The PDK used here is IHP SG13G2 with a modified .lib file: the timing, capacitance and power values were changed, while the .lef, .gds and wire RC files are unchanged. All results below are for the modified .lib, and differ from what the original PDK gives.

<file path="src/rtl/sha256_pkg.sv">
// Shared types for the SHA-256 accelerator datapath.
// Holds the transaction-ID width and the ID type.
package sha256_pkg;

  localparam int ID_W = 6;

  typedef logic [ID_W-1:0] id_t;

endpackage

</file>
<file path="src/rtl/sha256_id_issuer.sv">
// Issues sequential IDs to two consumers (cfg, buf) over
// independent valid/ready channels; an ID retires only once both accept.
// Ports:
//   clk, sync_rst (sync, active-high), en (launch enable)
//   id_out, id_out_last (always 1)
//   id_out_cfg_valid/ready : concatenator channel
//   id_out_buf_valid/ready : ID buffer channel
module sha256_id_issuer
  import sha256_pkg::*;
(
  input  logic clk,
  input  logic sync_rst,
  input  logic en,
  output id_t  id_out,
  output logic id_out_last,
  output logic id_out_cfg_valid,
  input  logic id_out_cfg_ready,
  output logic id_out_buf_valid,
  input  logic id_out_buf_ready
);

  id_t  next_id_q, next_id_d;
  id_t  id_q, id_d;
  logic cfg_v_q, cfg_v_d;
  logic buf_v_q, buf_v_d;

  logic cfg_hs, buf_hs;
  logic cfg_done, buf_done;
  logic launch;

  assign cfg_hs   = cfg_v_q & id_out_cfg_ready;
  assign buf_hs   = buf_v_q & id_out_buf_ready;
  // A channel is free when idle or accepting this cycle,
  // so simultaneous final handshakes launch with no bubble.
  assign cfg_done = ~cfg_v_q | cfg_hs;
  assign buf_done = ~buf_v_q | buf_hs;
  assign launch   = en & cfg_done & buf_done;

  always_comb begin
    next_id_d = next_id_q;
    id_d      = id_q;
    cfg_v_d   = cfg_v_q;
    buf_v_d   = buf_v_q;
    if (launch) begin
      id_d      = next_id_q;
      next_id_d = next_id_q + 1'b1;
      cfg_v_d   = 1'b1;
      buf_v_d   = 1'b1;
    end else begin
      if (cfg_hs) cfg_v_d = 1'b0;
      if (buf_hs) buf_v_d = 1'b0;
    end
  end

  always_ff @(posedge clk) begin
    if (sync_rst) begin
      next_id_q <= '0;
      id_q      <= '0;
      cfg_v_q   <= 1'b0;
      buf_v_q   <= 1'b0;
    end else begin
      next_id_q <= next_id_d;
      id_q      <= id_d;
      cfg_v_q   <= cfg_v_d;
      buf_v_q   <= buf_v_d;
    end
  end

  assign id_out           = id_q;
  assign id_out_last      = 1'b1;
  assign id_out_cfg_valid = cfg_v_q;
  assign id_out_buf_valid = buf_v_q;

endmodule

</file>
<file path="config.mk">
export PLATFORM = ihp-sg13g2
export DESIGN_NAME = sha256_id_issuer
export DESIGN_NICKNAME = d
export VERILOG_FILES = /design/src/rtl/sha256_pkg.sv /design/src/rtl/sha256_id_issuer.sv
export SDC_FILE = /design/constraint.sdc
export NUM_CORES = 1
export LEC_CHECK = 0
export BUFFER_PORTS_ARGS = -buffer_cell sg13g2_buf_4
export CORE_AREA = 24 24 87 90
export CTS_CLUSTER_DIAMETER = 60
export CTS_CLUSTER_SIZE = 7
export DETAILED_ROUTE_END_ITERATION = 8
export DIE_AREA = 0 0 111 114
export GPL_ROUTABILITY_DRIVEN = 0
export GPL_TIMING_DRIVEN = 0
export LIB_FILES = /design/modified/sg13g2_stdcell_typ_1p20V_25C.lib
export SYNTH_ARGS = -nofsm -noshare
export SYNTH_HDL_FRONTEND = slang
export SYNTH_SLANG_ARGS = --single-unit
</file>
<file path="constraint.sdc">
create_clock -name clk -period 1.5 [get_ports clk]
set_input_delay 0.3 -clock clk [delete_from_list [all_inputs] [get_ports clk]]
set_output_delay 0.3 -clock clk [all_outputs]
set_load 0.02 [all_outputs]
</file>
<file path="ihp-sg13g2_excerpts/config.mk">
# Some lines of ihp-sg13g2/config.mk
# The design's config.mk overrides what is set with ?=.
export DONT_USE_CELLS += \
sg13g2_lgcp_1 \
sg13g2_sighold \
sg13g2_slgcp_1 \
sg13g2_dfrbp_2
export IO_PLACER_V ?= Metal2
export IO_PLACER_H ?= Metal3
export MIN_ROUTING_LAYER    ?= Metal2
export MAX_ROUTING_LAYER    ?= Metal5
</file>
<file path="ihp-sg13g2_excerpts/tech.lef">
# Some lines of ihp-sg13g2/lef/sg13g2_tech.lef
LAYER Metal2
  TYPE ROUTING ;
  DIRECTION VERTICAL ;
  PITCH 0.48 ;
  WIDTH 0.20 ;
END Metal2
LAYER Metal3
  TYPE ROUTING ;
  DIRECTION HORIZONTAL ;
  PITCH 0.42 ;
  WIDTH 0.20 ;
END Metal3
LAYER Metal4
  TYPE ROUTING ;
  DIRECTION VERTICAL ;
  PITCH 0.48 ;
  WIDTH 0.20 ;
END Metal4
LAYER Metal5
  TYPE ROUTING ;
  DIRECTION HORIZONTAL ;
  PITCH 0.42 ;
  WIDTH 0.20 ;
END Metal5
# Some lines of ihp-sg13g2/lef/sg13g2_stdcell.lef
SITE CoreSite
  CLASS CORE ;
  SIZE 0.48 BY 3.78 ;
END CoreSite
</file>
<file path="ihp-sg13g2_excerpts/setRC.tcl">
# Some lines of ihp-sg13g2/setRC.tcl
# kohm/um and pF/um, for estimates until the routed wires are extracted.
set_layer_rc -layer Metal2 -resistance 2.53519E-03 -capacitance 1.69121E-04
set_layer_rc -layer Metal3 -resistance 1.54329E-03 -capacitance 1.82832E-04
set_layer_rc -layer Metal4 -resistance 6.31424E-04 -capacitance 1.66454E-04
set_layer_rc -layer Metal5 -resistance 6.84051E-04 -capacitance 8.57431E-05
set_wire_rc -signal -resistance 2.07259E-03 -capacitance 1.73072E-04
set_wire_rc -clock -resistance 2.48603E-03 -capacitance 1.44812E-04
</file>
<file path="ihp-sg13g2_excerpts/modified/cells.lib">
/* modified .lib: these are not the original PDK's values */
/* An excerpt, not the whole library; the values are the modified ones that the flow read. Cells:
   for some kinds of gate, the type with the most instances after synthesis of run 1. Some cells of
   the worst setup path after layout of run 1 are included. Delay tables are given for some arcs of
   that path, cut to the rows and columns near its slews and loads. Of an arc's conditions, only
   those that set its delay on the path are kept. Further tables are examples, with their first few
   index points only. Other cells, attributes and tables are omitted. */
/* /design/modified/sg13g2_stdcell_typ_1p20V_25C.lib (modified) */
library (sg13g2_stdcell_typ_1p20V_25C) {
  delay_model : table_lookup;
  capacitive_load_unit (1,pf);
  leakage_power_unit : "1pW";
  time_unit : "1ns";
  voltage_unit : "1V";
  input_threshold_pct_fall : 50;
  input_threshold_pct_rise : 50;
  nom_voltage : 1.2;
  output_threshold_pct_fall : 50;
  output_threshold_pct_rise : 50;
  slew_lower_threshold_pct_fall : 20;
  slew_lower_threshold_pct_rise : 20;
  slew_upper_threshold_pct_fall : 80;
  slew_upper_threshold_pct_rise : 80;
  power_lut_template (POWER_7x7ds1) {
    variable_1 : input_transition_time;
    variable_2 : total_output_net_capacitance;
  }
  lu_table_template (TIMING_DELAY_7x7ds1) {
    variable_1 : input_net_transition;
    variable_2 : total_output_net_capacitance;
  }
  power_lut_template (passive_POWER_7x1ds1) {
    variable_1 : input_transition_time;
  }
  cell (sg13g2_a21oi_1) {
    area : 9.072;
    cell_leakage_power : 73.2653;
    pin (Y) {
      direction : "output";
      function : "!((A1*A2)+B1)";
      timing () {
        related_pin : "A1";
        timing_sense : negative_unate;
        timing_type : combinational;
        cell_rise (TIMING_DELAY_7x7ds1) {
          index_1 ("0.0186, 0.0966, 0.174");
          index_2 ("0.001, 0.0234, 0.039");
          values ( \
            "0.045972, 0.175129, 0.263361", \
            "0.0711948, 0.206939, 0.295587", \
            "0.0850019, 0.233683, 0.323459" \
          );
        }
      }
    }
    pin (A1) {
      direction : "input";
      capacitance : 0.0036167;
    }
    pin (A2) {
      direction : "input";
      capacitance : 0.00365939;
    }
    pin (B1) {
      direction : "input";
      capacitance : 0.00345395;
    }
  }
  cell (sg13g2_and2_1) {
    area : 9.072;
    cell_leakage_power : 116.969;
    pin (X) {
      direction : "output";
      function : "(A*B)";
      timing () {
        related_pin : "A";
        timing_sense : positive_unate;
        timing_type : combinational;
        cell_rise (TIMING_DELAY_7x7ds1) {
          index_1 ("0.0186, 0.0966, 0.174");
          index_2 ("0.001, 0.0234, 0.039");
          values ( \
            "0.0643086, 0.13103, 0.173421", \
            "0.0955326, 0.163198, 0.205516", \
            "0.116023, 0.184489, 0.227027" \
          );
        }
      }
    }
    pin (A) {
      direction : "input";
      capacitance : 0.00282224;
    }
    pin (B) {
      direction : "input";
      capacitance : 0.00281509;
    }
  }
  cell (sg13g2_buf_1) {
    area : 7.2576;
    cell_leakage_power : 79.4282;
    pin (X) {
      direction : "output";
      function : "A";
      timing () {
        related_pin : "A";
        timing_sense : positive_unate;
        timing_type : combinational;
        cell_fall (TIMING_DELAY_7x7ds1) {
          index_1 ("0.0186, 0.0966");
          index_2 ("0.039, 0.0648, 0.108");
          values ( \
            "0.121358, 0.170143, 0.251724", \
            "0.150522, 0.199346, 0.280938" \
          );
        }
      }
    }
    pin (A) {
      direction : "input";
      capacitance : 0.00296504;
    }
  }
  cell (sg13g2_buf_4) {
    area : 14.5152;
    pin (X) {
      direction : "output";
      function : "A";
      timing () {
        related_pin : "A";
        timing_sense : positive_unate;
        timing_type : combinational;
        cell_fall (TIMING_DELAY_7x7ds1) {
          index_1 ("0.174, 0.3294");
          index_2 ("0.001, 0.0936");
          values ( \
            "0.105846, 0.163048", \
            "0.135697, 0.197016" \
          );
        }
      }
    }
    pin (A) {
      direction : "input";
      capacitance : 0.00484982;
    }
  }
  cell (sg13g2_dfrbpq_1) {
    area : 48.9888;
    cell_leakage_power : 270.573;
    pin (Q) {
      direction : "output";
      function : "IQ";
      timing () {
        related_pin : "CLK";
        timing_sense : non_unate;
        timing_type : rising_edge;
        cell_rise (TIMING_DELAY_7x7ds1) {
          index_1 ("0.0186, 0.0966, 0.174");
          index_2 ("0.001, 0.0234");
          values ( \
            "0.159438, 0.225987", \
            "0.197761, 0.264896", \
            "0.223943, 0.290955" \
          );
        }
      }
    }
    pin (CLK) {
      direction : "input";
      capacitance : 0.00398834;
      internal_power () {
        rise_power (passive_POWER_7x1ds1) {
          index_1 ("0.0186, 0.0966, 0.174");
          values ( \
            "0.0131457, 0.012686, 0.0127174" \
          );
        }
      }
    }
    pin (D) {
      direction : "input";
      capacitance : 0.00204425;
    }
    pin (RESET_B) {
      direction : "input";
      capacitance : 0.00732479;
    }
    ff (IQ,IQN) {
      clear : "RESET_B'";
      clocked_on : "CLK";
      next_state : "D";
    }
  }
  cell (sg13g2_inv_1) {
    area : 5.4432;
    cell_leakage_power : 35.2818;
    pin (Y) {
      direction : "output";
      function : "!(A)";
      timing () {
        related_pin : "A";
        timing_sense : negative_unate;
        timing_type : combinational;
        cell_rise (TIMING_DELAY_7x7ds1) {
          index_1 ("0.0186, 0.0966");
          index_2 ("0.001, 0.0234, 0.039");
          values ( \
            "0.0168631, 0.0696155, 0.105072", \
            "0.0326634, 0.104451, 0.14132" \
          );
        }
      }
    }
    pin (A) {
      direction : "input";
      capacitance : 0.00378503;
    }
  }
  cell (sg13g2_mux2_1) {
    area : 18.144;
    pin (X) {
      direction : "output";
      function : "(!S*A0)+(S*A1)";
      timing () {
        related_pin : "S";
        timing_sense : negative_unate;
        timing_type : combinational;
        when : "(A0 * !A1)";
        cell_fall (TIMING_DELAY_7x7ds1) {
          index_1 ("0.0966, 0.174");
          index_2 ("0.001, 0.0234, 0.039");
          values ( \
            "0.185751, 0.257037, 0.296186", \
            "0.208727, 0.279885, 0.319195" \
          );
        }
      }
    }
    pin (A0) {
      direction : "input";
      capacitance : 0.00322544;
    }
    pin (A1) {
      direction : "input";
      capacitance : 0.00334615;
    }
    pin (S) {
      direction : "input";
      capacitance : 0.00585836;
    }
  }
  cell (sg13g2_mux2_2) {
    area : 19.9584;
    cell_leakage_power : 303.106;
    pin (X) {
      direction : "output";
      function : "(!S*A0)+(S*A1)";
      internal_power () {
        related_pin : "S";
        rise_power (POWER_7x7ds1) {
          index_1 ("0.0186, 0.0966, 0.174");
          index_2 ("0.001, 0.0468, 0.078");
          values ( \
            "0.0153989, 0.016324, 0.0164268", \
            "0.0153598, 0.0162194, 0.0162997", \
            "0.0154302, 0.0160273, 0.016158" \
          );
        }
      }
    }
    pin (A0) {
      direction : "input";
      capacitance : 0.00321561;
    }
    pin (A1) {
      direction : "input";
      capacitance : 0.00333531;
    }
    pin (S) {
      direction : "input";
      capacitance : 0.00584893;
    }
  }
  cell (sg13g2_nand2_1) {
    area : 7.2576;
    cell_leakage_power : 44.6851;
    pin (Y) {
      direction : "output";
      function : "!(A*B)";
    }
    pin (A) {
      direction : "input";
      capacitance : 0.00435775;
    }
    pin (B) {
      direction : "input";
      capacitance : 0.00449696;
    }
  }
  cell (sg13g2_nand2b_2) {
    area : 14.5152;
    pin (Y) {
      direction : "output";
      function : "!(!A_N*B)";
      timing () {
        related_pin : "A_N";
        timing_sense : positive_unate;
        timing_type : combinational;
        cell_rise (TIMING_DELAY_7x7ds1) {
          index_1 ("0.0186, 0.0966");
          index_2 ("0.001, 0.0468");
          values ( \
            "0.0909865, 0.182548", \
            "0.143801, 0.236204" \
          );
        }
      }
    }
    pin (A_N) {
      direction : "input";
      capacitance : 0.00332152;
    }
    pin (B) {
      direction : "input";
      capacitance : 0.00847965;
    }
  }
  cell (sg13g2_nand3_1) {
    area : 9.072;
    pin (Y) {
      direction : "output";
      function : "!(A*B*C)";
      timing () {
        related_pin : "C";
        timing_sense : negative_unate;
        timing_type : combinational;
        cell_fall (TIMING_DELAY_7x7ds1) {
          index_1 ("0.0186, 0.0966, 0.174");
          index_2 ("0.001, 0.0234");
          values ( \
            "0.0765825, 0.257967", \
            "0.111076, 0.299842", \
            "0.133851, 0.335245" \
          );
        }
      }
    }
    pin (A) {
      direction : "input";
      capacitance : 0.00434845;
    }
    pin (B) {
      direction : "input";
      capacitance : 0.00454433;
    }
    pin (C) {
      direction : "input";
      capacitance : 0.00449855;
    }
  }
  cell (sg13g2_nor2b_1) {
    area : 9.072;
    cell_leakage_power : 101.601;
    pin (Y) {
      direction : "output";
      function : "!(A+!B_N)";
      internal_power () {
        related_pin : "B_N";
        rise_power (POWER_7x7ds1) {
          index_1 ("0.0186, 0.0966");
          index_2 ("0.001, 0.0234");
          values ( \
            "0.00484608, 0.00503185", \
            "0.00473543, 0.00497321" \
          );
        }
      }
    }
    pin (A) {
      direction : "input";
      capacitance : 0.00350818;
    }
    pin (B_N) {
      direction : "input";
      capacitance : 0.00271912;
    }
  }
  cell (sg13g2_nor3_2) {
    area : 16.3296;
    pin (Y) {
      direction : "output";
      function : "!(A+B+C)";
      timing () {
        related_pin : "A";
        timing_sense : negative_unate;
        timing_type : combinational;
        cell_rise (TIMING_DELAY_7x7ds1) {
          index_1 ("0.0966, 0.174, 0.3294");
          index_2 ("0.001, 0.0468, 0.078");
          values ( \
            "0.13, 0.413563, 0.602367", \
            "0.150392, 0.443343, 0.632202", \
            "0.17609, 0.49704, 0.688974" \
          );
        }
      }
    }
    pin (A) {
      direction : "input";
      capacitance : 0.00691163;
    }
    pin (B) {
      direction : "input";
      capacitance : 0.00690216;
    }
    pin (C) {
      direction : "input";
      capacitance : 0.00668622;
    }
  }
  cell (sg13g2_o21ai_1) {
    area : 9.072;
    cell_leakage_power : 117.775;
    pin (Y) {
      direction : "output";
      function : "!((A1+A2)*B1)";
      timing () {
        related_pin : "A1";
        timing_sense : negative_unate;
        timing_type : combinational;
        cell_rise (TIMING_DELAY_7x7ds1) {
          index_1 ("0.0186, 0.0966, 0.174");
          index_2 ("0.001, 0.0234");
          values ( \
            "0.0608258, 0.203501", \
            "0.086767, 0.232989", \
            "0.103634, 0.258226" \
          );
        }
      }
    }
    pin (A1) {
      direction : "input";
      capacitance : 0.00343898;
    }
    pin (A2) {
      direction : "input";
      capacitance : 0.00340741;
    }
    pin (B1) {
      direction : "input";
      capacitance : 0.00327382;
    }
  }
  cell (sg13g2_or3_2) {
    area : 14.5152;
    cell_leakage_power : 158.458;
    pin (X) {
      direction : "output";
      function : "(A+B+C)";
      timing () {
        related_pin : "A";
        timing_sense : positive_unate;
        timing_type : combinational;
        cell_rise (TIMING_DELAY_7x7ds1) {
          index_1 ("0.0186, 0.0966, 0.174");
          index_2 ("0.001, 0.0468, 0.078");
          values ( \
            "0.085639, 0.170345, 0.220861", \
            "0.135982, 0.2215, 0.27187", \
            "0.17205, 0.259901, 0.310125" \
          );
        }
      }
    }
    pin (A) {
      direction : "input";
      capacitance : 0.00328383;
    }
    pin (B) {
      direction : "input";
      capacitance : 0.00320236;
    }
    pin (C) {
      direction : "input";
      capacitance : 0.00304382;
    }
  }
  cell (sg13g2_tiehi) {
    area : 7.2576;
    cell_leakage_power : 51.6788;
    pin (L_HI) {
      direction : "output";
      function : "1";
    }
  }
  cell (sg13g2_xor2_1) {
    area : 14.5152;
    cell_leakage_power : 144.157;
    pin (X) {
      direction : "output";
      function : "(A^B)";
      timing () {
        related_pin : "A";
        timing_sense : non_unate;
        timing_type : combinational;
        cell_rise (TIMING_DELAY_7x7ds1) {
          index_1 ("0.0186, 0.0966");
          index_2 ("0.001, 0.0234");
          values ( \
            "0.0734077, 0.238334", \
            "0.109175, 0.279709" \
          );
        }
      }
    }
    pin (A) {
      direction : "input";
      capacitance : 0.00672197;
    }
    pin (B) {
      direction : "input";
      capacitance : 0.00600866;
    }
  }
}
</file>
Results with the modified .lib:
Word level (Yosys, flattened, before mapping). Cells that the tools add are included.

Register bits: 14. Word-level logic and storage cells: 19. Output and inout bits: 9. Bits of input ports: 5.

Bitwise operators: 8. $add $sub $neg: 1. Muxes and demuxes: 4. Reductions and logical operators: 2.

Operator list (count): $add A6 B1 Y6 const B (1); $and A1 B1 Y1 (4); $mux W1 (4); $reduce_bool A2 Y1 (2); $not A1 Y1 (2); $or A1 B1 Y1 (2).

Longest topological paths before layout. Gate-level depths: netlist of run 1.

Depth in word-level cells: 5. Gate-level depth with buffers: 5. Depth with buffers taken out: 4.

Least setup slack after synthesis of run 1. No wires, ideal clock.

Path type: input to register. Start: in id_out_buf_ready. End: reg next_id_q[5]. Buffers on the path: 1. Setup slack: 236 ps. Setup time: 126 ps. Cell stages on the path: 5. Data required time: 1374 ps. Arrival: 1138 ps. Cell sequence: nand2b_2 -> nand3_1 -> buf_4 -> nor3_2 -> mux2_1.

Word-level cells in the longest chain between the ends: 3.

RTL lines: start, declared (line sha256_id_issuer.sv:19) `input logic id_out_buf_ready`; $and A1 B1 Y1 (line sha256_id_issuer.sv:32) `assign buf_hs = buf_v_q & id_out_buf_ready;`; $or A1 B1 Y1 (line sha256_id_issuer.sv:36) `assign buf_done = ~buf_v_q | buf_hs;`; $and A1 B1 Y1 (line sha256_id_issuer.sv:37) `assign launch = en & cfg_done & buf_done;`; end signal, assigned (line sha256_id_issuer.sv:62) `next_id_q <= next_id_d;`; end, declared (line sha256_id_issuer.sv:22) `id_t next_id_q, next_id_d;`.

Every way passes these cells. A chain may end at the register's enable or synchronous reset.

Final worst setup path of run 1. Same ends and word-level chain as after synthesis.

The excerpt's cells in the synthesized netlist of run 1.
Instances and area: dfrbpq_1 (count 14, area of all instances 685.8 um2); nor2b_1 (count 7, area of all instances 63.5 um2); mux2_2 (count 5, area of all instances 99.8 um2); a21oi_1 (count 4, area of all instances 36.3 um2); nand2_1 (count 4, area of all instances 29.0 um2); xor2_1 (count 3, area of all instances 43.5 um2); mux2_1 (count 2, area of all instances 36.3 um2); nor3_2 (count 2, area of all instances 32.7 um2); nand2b_2 (count 2, area of all instances 29.0 um2); buf_1 (count 2, area of all instances 14.5 um2); buf_4 (count 1, area of all instances 14.5 um2); or3_2 (count 1, area of all instances 14.5 um2); and2_1 (count 1, area of all instances 9.1 um2); nand3_1 (count 1, area of all instances 9.1 um2); o21ai_1 (count 1, area of all instances 9.1 um2); tiehi (count 1, area of all instances 7.3 um2); inv_1 (count 1, area of all instances 5.4 um2); other types (2) (count 7, area of all instances 58.1 um2); all cells (count 59, area of all instances 1197.5 um2).

Cell delays on the worst setup path of the routed design of run 1. With extracted wires. A load is pins plus wire; the timer also models wire resistance, so a delay can differ from the table's value at that load.

Path type: input to register. Input arrival: 0.3000 ns.

Arc by arc: buf_4 (pins A -> X, edges rise -> rise, input wire delay 0.0002 ns, slew at the input 0.0003 ns, fanout 1, load 0.0048 pF, cell delay 0.0545 ns, arrival at the output 0.3547 ns); nand2b_2 (pins A_N -> Y, edges rise -> rise, input wire delay 0.0000 ns, slew at the input 0.0186 ns, fanout 5, load 0.0286 pF, cell delay 0.1459 ns, arrival at the output 0.5006 ns); nand3_1 (pins C -> Y, edges rise -> fall, input wire delay 0.0004 ns, slew at the input 0.0970 ns, fanout 3, load 0.0214 pF, cell delay 0.2827 ns, arrival at the output 0.7837 ns); buf_4 (pins A -> X, edges fall -> fall, input wire delay 0.0002 ns, slew at the input 0.2618 ns, fanout 3, load 0.0117 pF, cell delay 0.1296 ns, arrival at the output 0.9135 ns); buf_1 (pins A -> X, edges fall -> fall, input wire delay 0.0000 ns, slew at the input 0.0294 ns, fanout 8, load 0.0584 pF, cell delay 0.1615 ns, arrival at the output 1.0750 ns); nor3_2 (pins A -> Y, edges fall -> rise, input wire delay 0.0006 ns, slew at the input 0.1568 ns, fanout 1, load 0.0084 pF, cell delay 0.1926 ns, arrival at the output 1.2682 ns); mux2_1 (pins S -> X, edges rise -> fall, input wire delay 0.0001 ns, slew at the input 0.1443 ns, fanout 1, load 0.0036 pF, cell delay 0.2081 ns, arrival at the output 1.4764 ns).

Arrival: 1.4765 ns. Data required time: 1.5504 ns. Setup slack: 0.0740 ns.

Results with the modified .lib:
==> out/results.ini, run 1 <==
[status]
status = completed

[cts]
cts_made_buffers = 3
cts_hold_buf = 0
clkTransAtPathRegs_ns = 0.08
cts_buffer_depth = 2
clock-sinks = 14
post-cts-setup-buffers = 0
ctsResizeCount = 0
clock_latency_ns = 0.16
h-tree-depth = 1
cts_tree = done
cts_root_buf = buf_2

[place]
dpl.cell_count = 87
dp_hpwl_mm = 1.50
port_buffers = 12

[cells_and_area]
final_common_cell = tiehi
area_growth_pct = 26.5
diodes = 0
stdcell_count = 90
final_nets = 97
final_cell_mix = tiehi, dfrbpq_1, buf_4, nor2b_1
drive_gt1_share_pct = 28.9
utilization_pct = 39.8

[detailed_routing]
wirelength_mm = 1.82
wl_metal2_mm = 1.03
detailedRoute.firstIterationViolations = 39
vias = 436
viasPerCell = 4.84
first_pass_iters = 4
postRouteAntennaNets = 0
wl_metal4_um = 0
metal3_length_um = 783
drc = 0
wl_per_cell_um = 20.2

[run]
maxCapViolCount = 0

[timing]
fin_skew_ns = 0.000464
hold_violations = 0
final_max_slew_viol_count = 0
worst_pin_slew_ns = 0.262
drv_fanout = 0
setup-violations-final = 0
timing.fmax_mhz = 701
finalCritPeriodShare_pct = 95.1
rsz0062_at_grt = no
period_minus_slack_ns = 1.43
slew_headroom_pct = 89.6

[global_routing]
antenna_found_initial = 0
grt_usage_pct = 2.41
grt_max_degree = 9
grt_first_pass_wirelength_mm = 3.18
grt_pass1_vias = 513
grt.overflow.total = 0

[power_and_ir_drop]
power.leakage_nw = 130
powerDensity_mw_per_mm2 = 565
ir_worst_vdd_v = 0.00258

[yosys]
ys_warn_count = 1
synthCells = 59
syn_area_mm2 = 0.00120
yosysSeqAreaShare_pct = 57.3
synth-seq-cells = 14
synth.distinct_cells = 19
postSynthAreaPerCell_um2 = 20.3

[worst_hold_path]
hp-class = in2reg
hold_depth = 2
hp-start = sync_rst

[floorplanning]
initial_core_util_pct = 31.5
tap_cells = 0
die_area_mm2 = 0.0127
die_y_um = 114
ios = 14
die_w_um = 111
fp-row-count = 16
coreArea_mm2 = 0.00380

[worst_setup_path]
cp-startpoint = id_out_buf_ready
end_kind = flip-flop
cp_data_arrival_time_ns = 1.48
r2r-start = id_out_buf_valid$_SDFFE_PP0P_
crit_required_ns = 1.55
critPathKind = in2reg
cp_max_fo = 8
crit_path_start_kind = input port
reg2regPathDepth = 6

-- area by class of cell --
type	count	area, um^2
Timing Repair Buffer	14	189
Fill cell	240	2290
Sequential cell	14	686
Buffer	3	29.0
Clock buffer	3	27.2
Inverter	1	5.44
Multi-Input combinational cell	40	470
Tie cell	15	109
-- flip-flops by register name (all words and copies together) (netlist names) --
register	count
id_out	6
next_id_q	6
id_out_buf_valid	1
id_out_cfg_valid	1
-- worst max-delay path: stages --
cell and delay, ns:
buf_4 0.05, nand2b_2 0.15, nand3_1 0.28, buf_4 0.13, buf_1 0.16, nor3_2 0.19
mux2_1 0.21
-- cells by family (layout without fill, tap and decap cells) --
kind of cell / after synthesis / count (layout) / share of synthesized area [%]
xor+xnor: 3 / 3 / 3.64
other cells: 1 / 15 / 0.606
flops: 14 / 14 / 57.3
buf+inv: 4 / 21 / 2.88
mux: 7 / 7 / 11.4
simple gates: 25 / 25 / 20.5
compound gates: 5 / 5 / 3.79
-- power by group --
group / switching, W / total [W] / internal, W
logic: 0.0000326 / 0.0000766 / 0.0000440
registers: 0.00000695 / 0.000618 / 0.000611
clock network: 0.0000882 / 0.000161 / 0.0000727
total: 0.000128 / 0.000856 / 0.000728
-- per-stage QoR --
step / area, um^2 / worst slack, ns / setup TNS, ns / power, W / hold slack [ns]
after floorplan: 1300 / 0.236 / 0 / 0.000676 / 0.328
after global placement: 1470 / 0.0454 / 0 / 0.000704 / 0.328
after detailed placement: 1490 / -0.124 / -0.411 / 0.000708 / 0.338
after CTS: 1520 / 0.0545 / 0 / 0.000864 / 0.281
after global routing: 1520 / 0.00961 / 0 / 0.000885 / 0.277
final: 1520 / 0.0740 / 0 / 0.000856 / 0.289
-- final timing paths --
kind	end	slack, ns
max	next_id_q[5]$_SDFFE_PP0P_	0.07
min	next_id_q[1]$_SDFFE_PP0P_	0.29
max reg2reg	next_id_q[5]$_SDFFE_PP0P_	0.09
min reg2reg	id_out[0]$_SDFFE_PP0P_	0.36
-- layer usage --
metal,up-vias,GRT usage [%],share of wire [%]
Metal5,-,0,0
Metal1,258,-,-
Metal4,0,0,0
Metal2,178,6.40,57
Metal3,0,3.61,43
-- synth_stat cells --
cell | number | area share [%]
buf_1 | 2 | 1.2
tiehi | 1 | 0.61
and2_1 | 1 | 0.76
nor2_1 | 5 | 3.0
nand2_1 | 4 | 2.4
o21ai_1 | 1 | 0.76
or3_2 | 1 | 1.2
nand2b_2 | 2 | 2.4
xor2_1 | 3 | 3.6
mux2_2 | 5 | 8.3
inv_1 | 1 | 0.45
a21oi_1 | 4 | 3.0
nor2b_1 | 7 | 5.3
nand4_1 | 2 | 1.8
dfrbpq_1 | 14 | 57
nor3_2 | 2 | 2.7
nand3_1 | 1 | 0.76
mux2_1 | 2 | 3.0
buf_4 | 1 | 1.2
Note: power is estimated with default switching activity, not from simulation.
==> run 2: changes to the inputs <==
Settings changed: PLACE_DENSITY_LB_ADDON set to 0.15.
Results with the modified .lib:
==> out/results.ini, run 2 (synthesized netlist as in run 1, its figures left out) <==
[worst_setup_path]
cp_cell_sequence = buf_4 -> nand2b_2 -> nand3_1 -> buf_4 -> buf_1 -> nor3_2 -> mux2_1
crit_required_ns = 1.55  ; about the same
cp_data_arrival_time_ns = 1.35  ; -0.13 ns
crit_top_cell = buf_4
cp_max_fo = 8  ; unchanged
critPathKind = in2reg
cpPeakStageDelay_ns = 0.21  ; -0.07 ns
crit_path_start_kind = input port
end_kind = flip-flop
slowest_stage = mux2_1

[global_routing]
grt.overflow.total = 0  ; unchanged
grt_max_degree = 9  ; unchanged
grt_usage_pct = 2.32  ; -0.090 points
grt_pass1_vias = 521  ; +1.6%
grt_first_pass_wirelength_mm = 3.13  ; -1.4%
antenna_found_initial = 0  ; unchanged

[timing]
rsz0062_at_grt = no
hold_violations = 0  ; unchanged
finalSetupTns_ns = 0  ; unchanged
timing.fmax_mhz = 769  ; +9.6%
setup-violations-final = 0  ; unchanged
fin_skew_ns = 0.000592  ; +0.000128 ns
final_max_slew_viol_count = 0  ; unchanged
finalCritPeriodShare_pct = 86.7  ; -8.3 points
drv_fanout = 0  ; unchanged
hold_slack_ns = 0.290  ; +0.00103 ns
slew_headroom_pct = 91.0  ; +1.5 points
worst_pin_slew_ns = 0.225  ; -0.0367 ns
period_minus_slack_ns = 1.30  ; -0.125 ns

[detailed_routing]
wl_metal2_um = 862  ; -17%
wl_per_cell_um = 19.5  ; -3.7%
wirelength_mm = 1.77  ; -2.6%
viasPerCell = 4.87  ; +0.49%
vias = 443  ; +1.6%
detailedRoute.firstIterationViolations = 28  ; -28%
wl_metal4_um = 0  ; unchanged
routed.top_layer = Metal3
drc = 0  ; unchanged
first_pass_iters = 2  ; -2
postRouteAntennaNets = 0  ; unchanged
metal3_length_um = 908  ; +16%

[cts]
cts_hold_buf = 0  ; unchanged
h-tree-depth = 1  ; unchanged
cts_root_buf = buf_2
clkTransAtPathRegs_ns = 0.08  ; about the same
cts_tree = done
cts_made_buffers = 3  ; unchanged
clock-sinks = 14  ; unchanged
cts_buffer_depth = 2  ; unchanged
ctsResizeCount = 0  ; unchanged
clock_latency_ns = 0.16  ; about the same

[power_and_ir_drop]
p_clk_share_pct = 19.1  ; +0.3 points
ir_worst_vdd_v = 0.00260  ; +0.57%
power.leakage_nw = 129  ; -1.3%
powerDensity_mw_per_mm2 = 564  ; -0.16%
p_int_w = 0.000729  ; +0.10%
switchingPower_w = 0.000130  ; +1.5%
power_frac_seq_pct = 71.9  ; -0.3 points
p_sw_share_pct = 15.1  ; +0.18 points
combPwrFrac_pct = 9.1  ; about the same

[cells_and_area]
drive_gt1_share_pct = 28.6  ; -0.32 points
area_growth_pct = 27.1
fillers = 241  ; +0.42%
diodes = 0  ; unchanged
final_nets = 98  ; +1.0%
design_area_mm2 = 0.00152  ; +0.48%
final_cell_mix = tiehi, dfrbpq_1, buf_4, nor2b_1
final_common_cell = tiehi

[floorplanning]
coreArea_mm2 = 0.00380  ; unchanged
die_area_mm2 = 0.0127  ; unchanged
die_y_um = 114  ; unchanged
tap_cells = 0  ; unchanged
initial_core_util_pct = 31.5  ; unchanged
die_w_um = 111  ; unchanged
ios = 14  ; unchanged
fp-row-count = 16  ; unchanged

[place]
port_buffers = 12  ; unchanged
dp_hpwl_mm = 1.43  ; -4.5%
placed_area_mm2 = 0.00149  ; unchanged

[status]
status = completed

[worst_hold_path]
hp-class = in2reg

[run]
maxCapViolCount = 0  ; unchanged

run 2: changes by cell type in the layout (fill, tap and decap cells not counted), sizes merged:
cell,delta
buf,+1
run 2: final cells by class:
cell class | instances | area (um^2) | share of cell area (%)
buffer | 3 | 29.0 | 1.91
clock buffer | 3 | 27.2 | 1.79
inverter | 1 | 5.44 | 0.358
multi-input combinational | 40 | 470 | 30.9
sequential | 14 | 686 | 45.1
tie | 15 | 109 | 7.15
timing repair buffer | 15 | 196 | 12.9
run 2: worst max-delay path, delay by kind of cell:
kind	cells	cell delay (ns)
and+or+nand+nor	3	0.52
muxes	1	0.21
buffers and inverters	3	0.32
run 2: metrics by stage:
stage | utilization (%) | setup WS (ns) | cells | power (W)
2_1_floorplan | - | 0.236 | 73 | 0.000676
3_3_place_gp | 38.7 | 0.0109 | 85 | 0.000705
3_5_place_dp | 39.1 | -0.130 | 87 | 0.000708
4_1_cts | 39.8 | 0.0440 | 90 | 0.000865
5_1_grt | 40.0 | 0.0652 | 91 | 0.000884
6_report | 40.0 | 0.199 | 91 | 0.000858
run 2: repair_timing:
| item | in CTS | in global routing |
|---|---|---|
| setup buffers | 0 | 1 |
| endpoints found under the setup margin | 0 | 5 |
| endpoints found under the hold margin | 0 | 0 |
run 2: power by group through the flow:
stage	clock network [W]	registers (W)	logic [W]
2_1_floorplan	0	0.000633	0.0000426
5_1_grt	0.000183	0.000616	0.0000860
3_3_place_gp	0	0.000631	0.0000747
3_5_place_dp	0	0.000631	0.0000774
4_1_cts	0.000171	0.000616	0.0000778
6_report	0.000164	0.000617	0.0000779
run 2: final timing paths:
| check | start | slack (ns) | cells past startpoint | endpoint |
|---|---|---|---|---|
| worst max-delay path | id_out_buf_ready | 0.20 | 7 | next_id_q[5]$_SDFFE_PP0P_ |
| worst min-delay path | sync_rst | 0.29 | 2 | next_id_q[0]$_SDFFE_PP0P_ |
| worst max register to register | id_out_buf_valid$_SDFFE_PP0P_ | 0.22 | 6 | next_id_q[5]$_SDFFE_PP0P_ |
| worst min register to register | id_out[0]$_SDFFE_PP0P_ | 0.35 | 2 | id_out[0]$_SDFFE_PP0P_ |
run 2: per-layer routing:
layer	vias to the layer above	global-route usage, %
Metal1	258	-
Metal2	185	5.13
Metal3	0	4.23
Metal4	0	0
Metal5	-	0
==> run 3: changes to the inputs <==
Settings changed: MAX_ROUTING_LAYER set to Metal4.
Results with the modified .lib:
==> out/results.ini, run 3 (synthesized netlist as in run 1, its figures left out) <==
[status]
status = completed

[cts]
cts_tree = done
clock-sinks = 14  ; unchanged
clock_latency_ns = 0.16  ; about the same
h-tree-depth = 1  ; unchanged
cts_made_buffers = 3  ; unchanged
cts_root_buf = buf_2
ctsResizeCount = 0  ; unchanged
cts_buffer_depth = 2  ; unchanged
clkTransAtPathRegs_ns = 0.08  ; about the same
cts_hold_buf = 0  ; unchanged

[floorplanning]
ios = 14  ; unchanged
coreArea_mm2 = 0.00380  ; unchanged
tap_cells = 0  ; unchanged
initial_core_util_pct = 31.5  ; unchanged
fp-row-count = 16  ; unchanged
die_area_mm2 = 0.0127  ; unchanged
die_y_um = 114  ; unchanged
die_w_um = 111  ; unchanged

[worst_hold_path]
hold_depth = 2  ; unchanged
hp-start = sync_rst
hold_path_end = next_id_q[0]$_SDFFE_PP0P_
hp-class = in2reg

[cells_and_area]
area_growth_pct = 27.1  ; unchanged
final_cell_mix = tiehi, dfrbpq_1, buf_4, nor2b_1
stdcell_count = 91  ; unchanged
diodes = 0  ; unchanged
final_common_cell = tiehi
final_nets = 98  ; unchanged
drive_gt1_share_pct = 28.6  ; unchanged
design_area_mm2 = 0.00152  ; unchanged

[timing]
period_minus_slack_ns = 1.30  ; -0.00422 ns
rsz0062_at_grt = no
fin_skew_ns = 0.00187  ; +0.00127 ns
drv_fanout = 0  ; unchanged
setup-violations-final = 0  ; unchanged
final_max_slew_viol_count = 0  ; unchanged
worst_pin_slew_ns = 0.225  ; +0.00000811 ns
hold_violations = 0  ; unchanged
timing.fmax_mhz = 771  ; +0.33%
finalCritPeriodShare_pct = 86.5  ; -0.28 points
slew_headroom_pct = 91.0  ; about the same

[detailed_routing]
vias = 440  ; -0.68%
wl_metal4_um = 0  ; unchanged
drc = 0  ; unchanged
wl_per_cell_um = 19.4  ; -0.28%
viasPerCell = 4.84  ; -0.68%
detailedRoute.firstIterationViolations = 26  ; -7.1%
wl_metal2_um = 858  ; -0.46%
postRouteAntennaNets = 0  ; unchanged
first_pass_iters = 2  ; unchanged
metal3_length_um = 906  ; -0.22%
wirelength_mm = 1.77  ; -0.28%

[run]
maxCapViolCount = 0  ; unchanged

[worst_setup_path]
critPathKind = in2reg
end_kind = flip-flop
r2r-start = id_out_buf_valid$_SDFFE_PP0P_
cp_max_fo = 8  ; unchanged
crit_path_start_kind = input port
r2r_setup_slack_ns = 0.22  ; about the same
crit_required_ns = 1.55  ; about the same
reg2regPathDepth = 6  ; unchanged
cp_data_arrival_time_ns = 1.35  ; about the same
r2r-end = next_id_q[5]$_SDFFE_PP0P_

[place]
dpl.cell_count = 87  ; unchanged
port_buffers = 12  ; unchanged
dp_hpwl_mm = 1.43  ; unchanged
placed_area_mm2 = 0.00149  ; unchanged

[global_routing]
grt.overflow.total = 0  ; unchanged
grt_max_degree = 9  ; unchanged
antenna_found_initial = 0  ; unchanged
grt_usage_pct = 3.23  ; +0.91 points
grt_first_pass_wirelength_mm = 3.12  ; -0.26%
grt_pass1_vias = 529  ; +1.5%

[power_and_ir_drop]
ir_worst_vdd_v = 0.00260  ; about the same
powerDensity_mw_per_mm2 = 563  ; -0.11%
power.leakage_nw = 129  ; unchanged

run 3: critical path: stages:
cell and delay [ns]:
buf_4 0.05, nand2b_2 0.15, nand3_1 0.18, buf_4 0.11
buf_1 0.16, nor3_2 0.19, mux2_1 0.21
run 3: worst max-delay path by stage:
stage                                  startpoint                   endpoint  slack (ns)  cells after the start
floorplan                        id_out_buf_ready  next_id_q[5]$_SDFFE_PP0P_        0.24                      5
global placement                 id_out_buf_ready  next_id_q[5]$_SDFFE_PP0P_        0.01                      6
detailed placement               id_out_buf_ready  next_id_q[4]$_SDFFE_PP0P_       -0.13                      7
CTS                              id_out_buf_ready  next_id_q[4]$_SDFFE_PP0P_        0.04                      7
global route        id_out_buf_valid$_SDFFE_PP0P_  next_id_q[5]$_SDFFE_PP0P_        0.07                      6
finish                           id_out_buf_ready  next_id_q[5]$_SDFFE_PP0P_        0.20                      7
run 3: layer usage:
layer | part of all wire [%] | vias to the layer above | global-route usage, %
Metal2 | 49 | 182 | 5.09
Metal5 | 0 | - | -
Metal3 | 51 | 0 | 4.23
Metal4 | 0 | 0 | 0
Metal1 | - | 258 | -
run 3: repair_timing:
action	4_1_cts	5_1_grt
hold endpoints to repair	0	0
setup buffers	0	1
setup endpoints to repair	0	5
run 3: layout make-up:
type | instances | area [um^2]
buffer | 3 | 29.0
multi-input combinational | 40 | 470
inverter | 1 | 5.44
sequential | 14 | 686
fill | 241 | 2280
timing repair buffer | 15 | 196
clock buffer | 3 | 27.2
tie | 15 | 109
run 3: power breakdown:
| part | total, W | internal, W | switching, W |
|---|---|---|---|
| Clock | 0.000163 | 0.0000729 | 0.0000897 |
| Sequential | 0.000617 | 0.000611 | 0.00000621 |
| Combinational | 0.0000779 | 0.0000451 | 0.0000328 |
| Total | 0.000857 | 0.000729 | 0.000129 |
run 3: stage by stage:
stage	power (W)	setup slack [ns]	hold slack, ns	util (%)	TNS [ns]
2_1_floorplan	0.000676	0.236	0.328	-	0
3_3_place_gp	0.000705	0.0109	0.331	38.7	0
3_5_place_dp	0.000708	-0.130	0.330	39.1	-0.486
4_1_cts	0.000865	0.0440	0.283	39.8	0
5_1_grt	0.000883	0.0651	0.284	40.0	0
6_report	0.000857	0.203	0.292	40.0	0
